**config.mk**
```make
export PLATFORM = ihp-sg13g2
export DESIGN_NAME = varredura_display
export DESIGN_NICKNAME = d
export VERILOG_FILES = /design/src/rtl/display_pkg.sv /design/src/rtl/proximo_digito.sv /design/src/rtl/varredura_display.sv
export SDC_FILE = /design/constraint.sdc
export NUM_CORES = 1
export LEC_CHECK = 0
export BUFFER_PORTS_ARGS = -buffer_cell sg13g2_buf_2
export CAP_MARGIN = 20
export CORE_ASPECT_RATIO = 0.75
export CORE_MARGIN = 20
export CORE_UTILIZATION = 25
export CTS_CLUSTER_SIZE = 7
export DETAILED_ROUTE_END_ITERATION = 8
export MAX_ROUTING_LAYER = Metal4
export PLACE_DENSITY_LB_ADDON = 0.05
export SETUP_SLACK_MARGIN = 0.05
export SLEW_MARGIN = 20
export SYNTH_ARGS = -nofsm -noshare
export SYNTH_HDL_FRONTEND = slang
export SYNTH_HIERARCHICAL = 1
export SYNTH_SLANG_ARGS = --single-unit
export TNS_END_PERCENT = 20
```
**constraint.sdc**
```tcl
create_clock -name clock -period 3.5 [get_ports clock]
set_input_delay 0.35 -clock clock [delete_from_list [all_inputs] [get_ports clock]]
set_output_delay 0.35 -clock clock [all_outputs]
set_load 0.01 [all_outputs]
```
**src/rtl/display_pkg.sv**
```systemverilog
// Shared definitions for the seven-segment display scan logic.
//   - estado_t    : scan controller states (OCIOSO, APAGADO, EXIBE)
//   - DIG_*       : digit selector values seen by the downstream digit mux
//   - NUM_DIG     : number of digits on the display
//   - anodo_ativo : active-low anode pattern with a single digit enabled
package display_pkg;

    typedef enum logic [1:0] {
        OCIOSO  = 2'd0,  // idle, all anodes off
        APAGADO = 2'd1,  // blanking at the start of a slot
        EXIBE   = 2'd2   // selected digit lit
    } estado_t;

    localparam int NUM_DIG = 4;

    localparam logic [1:0] DIG_UNID   = 2'd0;
    localparam logic [1:0] DIG_DEZ    = 2'd1;
    localparam logic [1:0] DIG_AGRO   = 2'd2;
    localparam logic [1:0] DIG_ESTADO = 2'd3;

    // Active-low: only bit idx is 0.
    function automatic logic [3:0] anodo_ativo(input logic [1:0] idx);
        return ~(4'b0001 << idx);
    endfunction

endpackage

```
**src/rtl/proximo_digito.sv**
```systemverilog
// Combinational search for the next enabled digit.
// Ports:
//   atual   in  2  current digit index
//   mascara in  4  digit enable mask, bit i enables index i
//   proximo out 2  first enabled index strictly after atual, wrapping 3 -> 0;
//                  equals atual when atual is the only enabled digit
//   volta   out 1  wrap flag, proximo <= atual
//   nenhum  out 1  no digit enabled (mascara == 0)
module proximo_digito
    import display_pkg::*;
(
    input  logic [1:0] atual,
    input  logic [3:0] mascara,
    output logic [1:0] proximo,
    output logic       volta,
    output logic       nenhum
);

    logic       achou;
    logic [1:0] cand;

    // Walk atual+1 .. atual+4; the last candidate is atual itself, which
    // covers the single-digit case.
    always_comb begin
        proximo = atual;
        achou   = 1'b0;
        cand    = atual;
        for (int k = 1; k <= NUM_DIG; k++) begin
            cand = atual + 2'(k);
            if (!achou && mascara[cand]) begin
                proximo = cand;
                achou   = 1'b1;
            end
        end
    end

    assign volta  = (proximo <= atual);
    assign nenhum = (mascara == 4'b0000);

endmodule

```
**src/rtl/varredura_display.sv**
```systemverilog
// Scan controller for the four-digit seven-segment display.
// Each enabled digit gets a slot of DIV cycles: BLANK cycles with all anodes
// off (seletor already pointing at the new digit), then DIV-BLANK cycles with
// that digit's anode driven low.
// Ports:
//   clock      in  1  system clock, rising edge
//   reset      in  1  asynchronous, active-high
//   habilita   in  1  scan enable, sampled at slot boundaries and when idle
//   mascara    in  4  digit enable mask, sampled at slot boundaries
//   seletor    out 2  digit index to the digit mux
//   anodos     out 4  active-low digit enables, bit i <-> seletor value i
//   fim_quadro out 1  one-cycle pulse in the first cycle of a new frame
module varredura_display
    import display_pkg::*;
#(
    parameter int unsigned DIV   = 8,  // cycles per digit slot, >= 2
    parameter int unsigned BLANK = 2   // blanking cycles per slot, < DIV
) (
    input  logic       clock,
    input  logic       reset,
    input  logic       habilita,
    input  logic [3:0] mascara,
    output logic [1:0] seletor,
    output logic [3:0] anodos,
    output logic       fim_quadro
);

    localparam int unsigned CW = (DIV > 1) ? $clog2(DIV) : 1;

    // Last counter value in each phase of the slot.
    localparam logic [CW-1:0] ULT_APAGADO = (BLANK > 0) ? CW'(BLANK - 1) : '0;
    localparam logic [CW-1:0] ULT_EXIBE   = CW'(DIV - BLANK - 1);

    // State entered when a new slot starts.
    localparam estado_t ENTRADA_SLOT = (BLANK == 0) ? EXIBE : APAGADO;

    estado_t       estado_q, estado_d;
    logic [CW-1:0] cont_q, cont_d;
    logic [1:0]    seletor_q, seletor_d;
    logic [3:0]    anodos_q, anodos_d;
    logic          fim_q, fim_d;

    logic [1:0] busca_atual;
    logic [1:0] proximo;
    logic       volta;
    logic       nenhum;
    logic       inicia;
    logic       entra_slot;

    // From idle, searching after index 3 yields the lowest enabled index.
    assign busca_atual = (estado_q == OCIOSO) ? DIG_ESTADO : seletor_q;

    proximo_digito u_proximo_digito (
        .atual   (busca_atual),
        .mascara (mascara),
        .proximo (proximo),
        .volta   (volta),
        .nenhum  (nenhum)
    );

    assign inicia = habilita && !nenhum;

    always_comb begin
        estado_d   = estado_q;
        cont_d     = cont_q;
        seletor_d  = seletor_q;
        entra_slot = 1'b0;

        unique case (estado_q)
            OCIOSO: begin
                cont_d = '0;
                if (inicia) begin
                    seletor_d  = proximo;
                    entra_slot = 1'b1;
                    estado_d   = ENTRADA_SLOT;
                end
            end
            APAGADO: begin
                if (cont_q == ULT_APAGADO) begin
                    estado_d = EXIBE;
                    cont_d   = '0;
                end else begin
                    cont_d = cont_q + 1'b1;
                end
            end
            EXIBE: begin
                if (cont_q == ULT_EXIBE) begin
                    cont_d = '0;
                    if (inicia) begin
                        seletor_d  = proximo;
                        entra_slot = 1'b1;
                        estado_d   = ENTRADA_SLOT;
                    end else begin
                        // Stop: seletor is held, anodes go off on this edge.
                        estado_d = OCIOSO;
                    end
                end else begin
                    cont_d = cont_q + 1'b1;
                end
            end
            default: begin
                estado_d = OCIOSO;
                cont_d   = '0;
            end
        endcase

        // A frame starts on a wrap or on the first slot after idle.
        fim_d    = entra_slot && ((estado_q == OCIOSO) || volta);
        anodos_d = (estado_d == EXIBE) ? anodo_ativo(seletor_d) : 4'b1111;
    end

    always_ff @(posedge clock or posedge reset) begin
        if (reset) begin
            estado_q  <= OCIOSO;
            cont_q    <= '0;
            seletor_q <= DIG_UNID;
            anodos_q  <= 4'b1111;
            fim_q     <= 1'b0;
        end else begin
            estado_q  <= estado_d;
            cont_q    <= cont_d;
            seletor_q <= seletor_d;
            anodos_q  <= anodos_d;
            fim_q     <= fim_d;
        end
    end

    assign seletor    = seletor_q;
    assign anodos     = anodos_q;
    assign fim_quadro = fim_q;

endmodule

```
==> results of run 1 <==
[synth_stat cells (all sizes together)]
master,number,area (um^2)
nor3,2,18.1
nor4,1,10.9
inv,11,59.9
and2,2,18.1
or2,3,27.2
or4,4,58.1
nor2,6,43.5
buf,1,14.5
a21oi,14,132
nand3b,2,25.4
nand2b,6,59.9
nand2,6,43.5
or3,1,12.7
dfrbpq,12,588
nor2b,5,45.4
xnor2,1,14.5
mux2,3,54.4
o21ai,7,63.5
[stage by stage]
step | cell area, um^2 | util (%) | setup slack [ps] | power [uW]
after global placement | 1420 | 30.4 | 2160 | 485
after global routing | 1470 | 31.3 | 2000 | 577
after detailed placement | 1420 | 30.4 | 2140 | 481
after floorplan | 1290 | - | 2350 | 419
after CTS | 1470 | 31.3 | 2120 | 542
final | 1470 | 31.3 | 2130 | 535
[cell families (layout without fill, tap and decap cells)]
group | count (synthesis) | in the layout | share of synthesized area, %
multiplexers | 3 | 3 | 4.22
AND/OR/NAND/NOR | 38 | 38 | 28.1
AO/OA/AOI/OAI | 21 | 21 | 15.2
flip-flops | 12 | 12 | 45.6
buffers and inverters | 12 | 31 | 5.77
XOR/XNOR | 1 | 1 | 1.13
[final timing paths]
kind | start | to | slack [ps]
min in group asynchronous | reset | anodos[0] | 460
max reg2reg | estado_q[1] | anodos[1] | 2130
min reg2reg | cont_q[0] | cont_q[0] | 330
max in group asynchronous | reset | cont_q[0] | 2730
min | cont_q[0] | cont_q[0] | 330
max | estado_q[1] | anodos[1] | 2130
[registers in the layout, summed over array words and instances, names as in the netlist]
signal      cells
anodos          4
cont_q          3
estado_q        2
seletor         2
fim_quadro      1
[layout make-up]
type | instances | area share [%]
sequential | 12 | 40.1
timing repair buffer | 17 | 10.0
multi-input combinational | 63 | 42.8
clock buffer | 3 | 2.97
inverter | 11 | 4.08
[cells in the final DEF, fill, tap and decap left out, types with 3 or more instances in the layout]
cell,n
inv_1,11
buf_4,3
nor2b_1,5
mux2_1,3
nand2b_1,5
buf_1,4
nor2_1,6
or4_1,4
nand2_1,6
buf_2,13
dfrbpq_1,12
o21ai_1,7
or2_1,3
a21oi_1,13
[power breakdown]
group | switching [uW] | internal (uW)
logic | 103 | 91.9
clock network | 28.3 | 31.5
registers | 31.0 | 250
total | 162 | 373
[routing by layer]
layer,part of all wire (%),vias to the layer above
Metal5,0,-
Metal4,0.95,0
Metal3,48,6
Metal2,51,271
Metal1,-,340
[critical path: cells and delay by family (launching register included)]
kind	cells	cell delay, ps
buf+inv	2	190
compound gates	2	140
flops	1	240
simple gates	5	670
==> flow_metrics.tcl, run 1 <==
set metrics [dict create \
    place_hpwl_um 1820 \
    clock_tree.buffer_depth 2 \
    synth.ff_latch_count 12 \
    cp_slowest_stage_delay_ps 240 \
    period_share_pct 39.2 \
    htree_levels 1 \
    cp_max_fo 7 \
    outcome "finished, final reports clean" \
    slew_headroom_pct 90.7 \
    avgSynthCellArea_um2 14.8 \
    grt_pass1_wl_um 3880 \
    drv_fanout 0 \
    postRouteAntennaNets 0 \
    r2r_cells 9 \
    timing.final.hold_violations 0 \
    grt_antenna_before_repair 0 \
    via_count 617 \
    dpl.cell_count 103 \
    synthesis.area_mm2 0.00129 \
    vdd_drop_max_v 0.00106 \
    crit_chain "nor2_1 > or2_1 > buf_1 > nand2b_2 > a21oi_2 > or3_1 > inv_1 > or4_1 > a21oi_1" \
    hold_buffers 0 \
    tightest_slew_ps 234 \
    n_fill_cell 325 \
    wl_metal4_um 22 \
    wl_metal3_um 1120 \
    clk_latency_ps 170 \
    gp_congestion 0.588 \
    hp-class "register to register" \
    cp-start-kind "register" \
    cpMaxStageDelayCell "dfrbpq_1" \
    leakagePower_uw 0.203 \
    p_per_area_mw_per_mm2 365 \
    drtIter0Drc 15 \
    die_w_um 123 \
    synthesis.instances 87 \
    die_height_um 102 \
    critPathKind "register to register" \
    drc 0 \
    regArea_um2 588 \
    setup_viol 0 \
    endpoint_kind "register" \
    cts_setup_buffers 0 \
    synth_cell_types 20 \
    multi_input_area_um2 628 \
    first_pass_iters 3 \
    finalNonFillerCells 106 \
    overflow 0 \
    setup_tns_ps 0 \
    whs_ps 326 \
    wl_um 2310 \
    cts_sinks 12 \
    syn-num-nets 94 \
    core-area_mm2 0.00468 \
    grt_pass1_vias 674 \
    wl_per_cell_um 21.8 \
    cts_tree "built" \
    wirelength_metal2_um 1170 \
    syn2layout_area_growth_pct 13.6 \
    min_path_cells 1 \
    vias_per_cell 5.82 \
    fmax_ghz 0.728 \
    clkTransAtPathRegs_ps 40 \
    ctsResizeCount 0 \
    cp.arrival_ps 1410 \
    rsz0062_at_grt "false" \
    drive_gt1_share_pct 17.0 \
    grtUsageTotal_pct 3.85 \
    start_util_pct 27.6 \
    metal2_usage_pct 6.31 \
    diodes 0 \
    skew_ps 2.09 \
    worstPathRequired_ps 3540 \
    cts-buffers-inserted 3 \
    ys_seq_area_share_pct 45.6 \
    use_metal4_pct 0 \
    num-nets-final 115 \
    ys_warn_count 4 \
    port_buffers 13 \
    n_tap_cell 0 \
    grt_max_degree 9 \
    maxCapViolations 0 \
    top_usage_layer "Metal2" \
    grtUsagemetal3_pct 4.89 \
    die_area_mm2 0.0126 \
    fp-row-count 15 \
    cts_root_buf "buf_4" \
    drv_slew 0 \
    layout_min_cycle_time_ps 1370 \
    ios 14 \
]
No activity file was read; power rests on OpenSTA's default activity.
==> inputs of run 2 (changes only) <==
- clock period: 3.5 -> 1.2 ns (I/O delays scaled with it)
==> flow_metrics.tcl, run 2 (synthesis gave the netlist of run 1 again) <==
set metrics [dict create \
    outcome "finished, final reports clean" \
    clock_tree.buffer_depth 2 \
    grt_pass1_wl_um 3820 \
    postRouteAntennaNets 0 \
    grt_antenna_before_repair 0 \
    cp_max_fo 8 \
    worstPathRequired_ps 1240 \
    vias_per_cell 5.29 \
    hold_buffers 0 \
    die_w_um 123 \
    drc 0 \
    path_common_cell "a21oi_2" \
    critical_path_buf_inv_count 1 \
    tightest_slew_ps 189 \
    finalNonFillerCells 118 \
    htree_levels 1 \
    power_frac_seq_pct 46.2 \
    critPathKind "register to register" \
    drv_fanout 0 \
    overflow 0 \
    cp-start-kind "register" \
    clk_latency_ps 170 \
    p_clk_share_pct 9.9 \
    cts-buffers-inserted 3 \
    swShare_pct 30.4 \
    wl_per_cell_um 19.8 \
    die_area_mm2 0.0126 \
    period_share_pct 96.5 \
    syn2layout_area_growth_pct 23.8 \
    fp-row-count 15 \
    mostFrequentLayoutCells "16 x buf_2, 13 x buf_1, 10 x dfrbpq_1, 9 x inv_1, 9 x a21oi_1" \
    pre_cts_slack_ps -49.9 \
    setup_slack_ps 41.8 \
    gp_congestion 0.588 \
    diodes 0 \
    first_pass_iters 3 \
    skew_ps 0.239 \
    p_int_uw 1170 \
    via_count 624 \
    layout_commonest_cell "buf_2" \
    fmax_ghz 0.863 \
    crit_chain "nor2_2 > or2_2 > buf_2 > nand2_2 > a21oi_2 > or3_1 > or4_1 > a21oi_2" \
    drv_slew 0 \
    num-nets-final 127 \
    place_hpwl_um 1890 \
    setup_viol 0 \
    grt_max_degree 9 \
    timing.final.hold_violations 0 \
    grtUsageTotal_pct 3.77 \
    grt_pass1_vias 660 \
    cts_root_buf "buf_4" \
    ios 14 \
    slew_headroom_pct 92.5 \
    p_per_area_mw_per_mm2 1060 \
    clkTransAtPathRegs_ps 40 \
    wl_um 2340 \
    comb_power_share_pct 43.9 \
    endpoint_kind "register" \
    n_tap_cell 0 \
    hp-class "primary input to register" \
    p_switching_uw 513 \
    cp_slowest_stage_delay_ps 230 \
    layout_min_cycle_time_ps 1160 \
    cp.arrival_ps 1200 \
    rsz0062_at_grt "true" \
    dpl.cell_count 109 \
    drive_gt1_share_pct 27.1 \
    port_buffers 13 \
    cts_sinks 12 \
    leakagePower_uw 0.197 \
    die_height_um 102 \
    drtIter0Drc 19 \
    cpLargestDelayFamily "simple AND/OR/NAND/NOR gates" \
    core-area_mm2 0.00468 \
    vdd_drop_max_v 0.00568 \
    largest_register_ffs 4 \
    cts_tree "built" \
    start_util_pct 27.6 \
    cpMaxStageDelayCell "or4_1" \
    maxCapViolations 0 \
]
-- run 2: cell count changes in the layout (fill, tap and decap cells not counted), moves of 3 or more --
cell / change
a21oi_1: -4
buf_1: +9
buf_2: +3
a21oi_2: +4
-- run 2: final timing paths --
path | startpoint | to | slack, ps | depth (start not counted)
min in group asynchronous | reset | anodos[3] | 300 | 2
max in group asynchronous | reset | seletor[0] | 720 | 3
setup / recovery | estado_q[0] | anodos[2] | 40 | 8
hold reg to reg | cont_q[0] | cont_q[0] | 330 | 1
hold / removal | habilita | fim_quadro | 260 | 4
setup reg to reg | estado_q[0] | anodos[2] | 40 | 8
-- run 2: cell type report --
| type | instances | area (um^2) |
|---|---|---|
| clock buffers | 3 | 43.5 |
| fillers | 320 | 3080 |
| inverters | 11 | 63.5 |
| multi-input cells | 63 | 659 |
| flip-flops and latches | 12 | 591 |
| repair buffers | 29 | 240 |
-- run 2: power by group through the flow --
stage / combinational [uW] / sequential, uW / clock [uW]
final: 741 / 780 / 167
after global routing: 853 / 790 / 187
after CTS: 720 / 772 / 175
after detailed placement: 672 / 777 / 0
after global placement: 679 / 783 / 0
after floorplan: 415 / 807 / 0
-- run 2: stage by stage --
step / hold WS (ps) / instance area, um^2 / util (%) / setup TNS, ps / total power [uW]
final: 258 / 1600 / 34.1 / 0 / 1690
after global routing: 299 / 1600 / 34.1 / -171 / 1830
after CTS: 268 / 1550 / 33.2 / 0 / 1670
after detailed placement: 318 / 1470 / 31.4 / -96.6 / 1450
after global placement: 320 / 1470 / 31.4 / -78.5 / 1460
after floorplan: 284 / 1290 / - / 0 / 1220
-- run 2: metal layers --
metal,vias up,share of wire [%],routed length (um),track usage (%)
Metal5,-,0,0,-
Metal1,364,-,-,-
Metal3,0,49,1150,5.00
Metal4,0,0,0,0
Metal2,260,51,1200,5.90
-- run 2: what timing repair did --
action,CTS,global route
setup buffers,3,3
resized for setup,6,7
setup endpoints to repair,4,5
pin swaps,4,7
-- run 2: worst min-delay path, cell delays in order --
cell and delay, ps:
buf_2 60, nand2_1 40, or2_1 130, a21oi_1 50
==> inputs of run 3 (changes only) <==
- ABC_AREA: unset -> 1
==> flow_metrics.tcl, run 3 <==
set metrics [dict create \
    outcome "complete, but fails checks" \
    failed_checks "negative setup slack" \
    crit_chain "buf_2 > o21ai_1 > buf_2 > xor2_1 > nor2_1 > nor2_2 > nand3_1 > nand2b_1 > nand2_2 > inv_2 > nand3b_1 > nand2_1 > nor2b_1" \
    die_height_um 107 \
    hold_buffers 0 \
    final_core_util_pct 32.8 \
    period_share_pct 117 \
    vias_per_cell 4.88 \
    cts_root_buf "buf_4" \
    port_buffers 13 \
    yosys.area.top_type "dfrbpq_1" \
    via_count 791 \
    synthesis.area_mm2 0.00150 \
    start_util_pct 26.2 \
    clkTransAtPathRegs_ps 40 \
    cp_max_fo 5 \
    syn-num-nets 122 \
    endpoint_kind "register" \
    cp.arrival_ps 1450 \
    grt_pass1_wl_um 4790 \
    synth_comb_area_leader "simple AND/OR/NAND/NOR gates" \
    grt_pass1_vias 871 \
    slew_headroom_pct 91.6 \
    synth-compound-area-share_pct 5.55 \
    timing.final.hold_violations 0 \
    skew_ps 1.63 \
    layout_min_cycle_time_ps 1400 \
    gp_congestion 0.592 \
    critPathKind "register to register" \
    diodes 0 \
    yosysMostFrequentCell "inv_1" \
    avgSynthCellArea_um2 13.1 \
    synth_xor_area_share_pct 4.83 \
    clk_latency_ps 170 \
    yosys.area_share.simple_pct 38.2 \
    num-nets-final 170 \
    ys_warn_count 4 \
    synth_area_leaders "dfrbpq_1 39%, nand2_1 8.7%, inv_1 7.6%, nand2_2 6.5%, nand3_1 6.0%" \
    wl_per_cell_um 16.8 \
    overflow 0 \
    synth_mux_area_share_pct 0 \
    rsz0062_at_grt "true" \
    cts-buffers-inserted 3 \
    critical_path_buf_inv_count 3 \
    n_tap_cell 0 \
    drc 0 \
    grt_antenna_before_repair 0 \
    maxCapViolations 0 \
    fmax_ghz 0.715 \
    drtIter0Drc 11 \
    drive_gt1_share_pct 27.2 \
    wl_um 2720 \
    die_area_mm2 0.0139 \
    ys_seq_area_share_pct 39.1 \
    cpMaxStageDelayCell "dfrbpq_2" \
    ios 14 \
    core-area_mm2 0.00574 \
    setup_viol 7 \
    synthFlopType "dfrbpq_1" \
    cpLargestDelayFamily "simple AND/OR/NAND/NOR gates" \
    synth_cell_types 21 \
    fp-row-count 17 \
    synthesis.instances 115 \
    place_hpwl_um 2190 \
    postRouteAntennaNets 0 \
    hp-class "primary input to register" \
    cts_tree "built" \
    worstPathRequired_ps 1250 \
    layout_commonest_cell "buf_1" \
    mostFrequentLayoutCells "28 x buf_1, 19 x inv_1, 17 x buf_2, 16 x nand2_1, 11 x nand2_2" \
    die_w_um 130 \
    drv_slew 0 \
    yosysTopAreaCellShare_pct 39.1 \
    grt_max_degree 8 \
    cts_sinks 12 \
    setup_slack_ps -199 \
    path_common_cell "buf_2" \
    cp_slowest_stage_delay_ps 190 \
    cp-start-kind "register" \
    largest_register_ffs 4 \
    grtUsageTotal_pct 4.29 \
    yosys-top-cells-count "21 x inv_1, 18 x nand2_1, 12 x dfrbpq_1" \
    first_pass_iters 4 \
    synth.ff_latch_count 12 \
    syn2layout_area_growth_pct 25.4 \
    htree_levels 1 \
    clock_tree.buffer_depth 2 \
    tightest_slew_ps 212 \
    drv_fanout 0 \
]
-- run 3: changes by cell type after synthesis, sizes merged, moves of 4 or more --
cell   delta
nor2      +7
nand2    +21
a21oi    -10
inv      +12
or4       -4
nand3    +10
-- run 3: worst reg2reg max path, delay by kind of cell, from the launching register on --
family / cells / stage delay, ps
AOI/OAI and AO/OA: 1 / 80
DFF: 1 / 190
buffers and inverters: 3 / 230
and+or+nand+nor: 8 / 630
xor gates and xnor gates: 1 / 140
-- run 3: final cells by class --
class                      count  area, um^2
clock buffer                   4        50.8
fill                         410        3850
inverter                      23         143
multi-input combinational     79         748
sequential                    12         591
timing repair buffer          44         350
-- run 3: path summary, 6_finish.rpt --
kind / from / to / slack, ps / cells after the start
max: estado_q[1] / anodos[1] / -200 / 13
min: habilita / seletor[1] / 250 / 5
max reg2reg: estado_q[1] / anodos[1] / -200 / 13
min reg2reg: cont_q[0] / cont_q[0] / 320 / 1
max in group asynchronous: reset / seletor[1] / 680 / 3
min in group asynchronous: reset / estado_q[0] / 290 / 2
-- run 3: what timing repair did --
action                                 CTS  global route
setup endpoints to repair                7             7
setup buffers                           11             0
pin swaps                               12             5
endpoints found under the hold margin    0             0
gates resized for setup                  4             5
cloned                                   0             0
-- run 3: metal layers --
metal	track usage [%]	vias to the layer above	routed length (um)
Metal1	-	457	-
Metal2	7.15	328	1350
Metal4	0	0	29
Metal3	5.37	6	1340
Metal5	-	-	0
-- run 3: cells by family after synthesis --
logic type	count (synthesis)
xor+xnor	5
simple gates	65
buf+inv	24
flops	12
compound gates	9
-- run 3: metrics by stage --
step | setup TNS [ps] | instances | area [um^2] | setup WS, ps | hold WS [ps]
global placement | -1540 | 147 | 1730 | -273 | 308
finish | -1170 | 162 | 1880 | -199 | 255
detailed placement | -1380 | 147 | 1730 | -232 | 306
floorplan | -884 | 115 | 1500 | -177 | 276
global route | -2310 | 162 | 1880 | -360 | 282
CTS | -1120 | 162 | 1870 | -193 | 256
Power of run 3 is left out: the tool's default activity adds up to more than one toggle a clock period on the data nets, which glitch-free logic cannot reach.
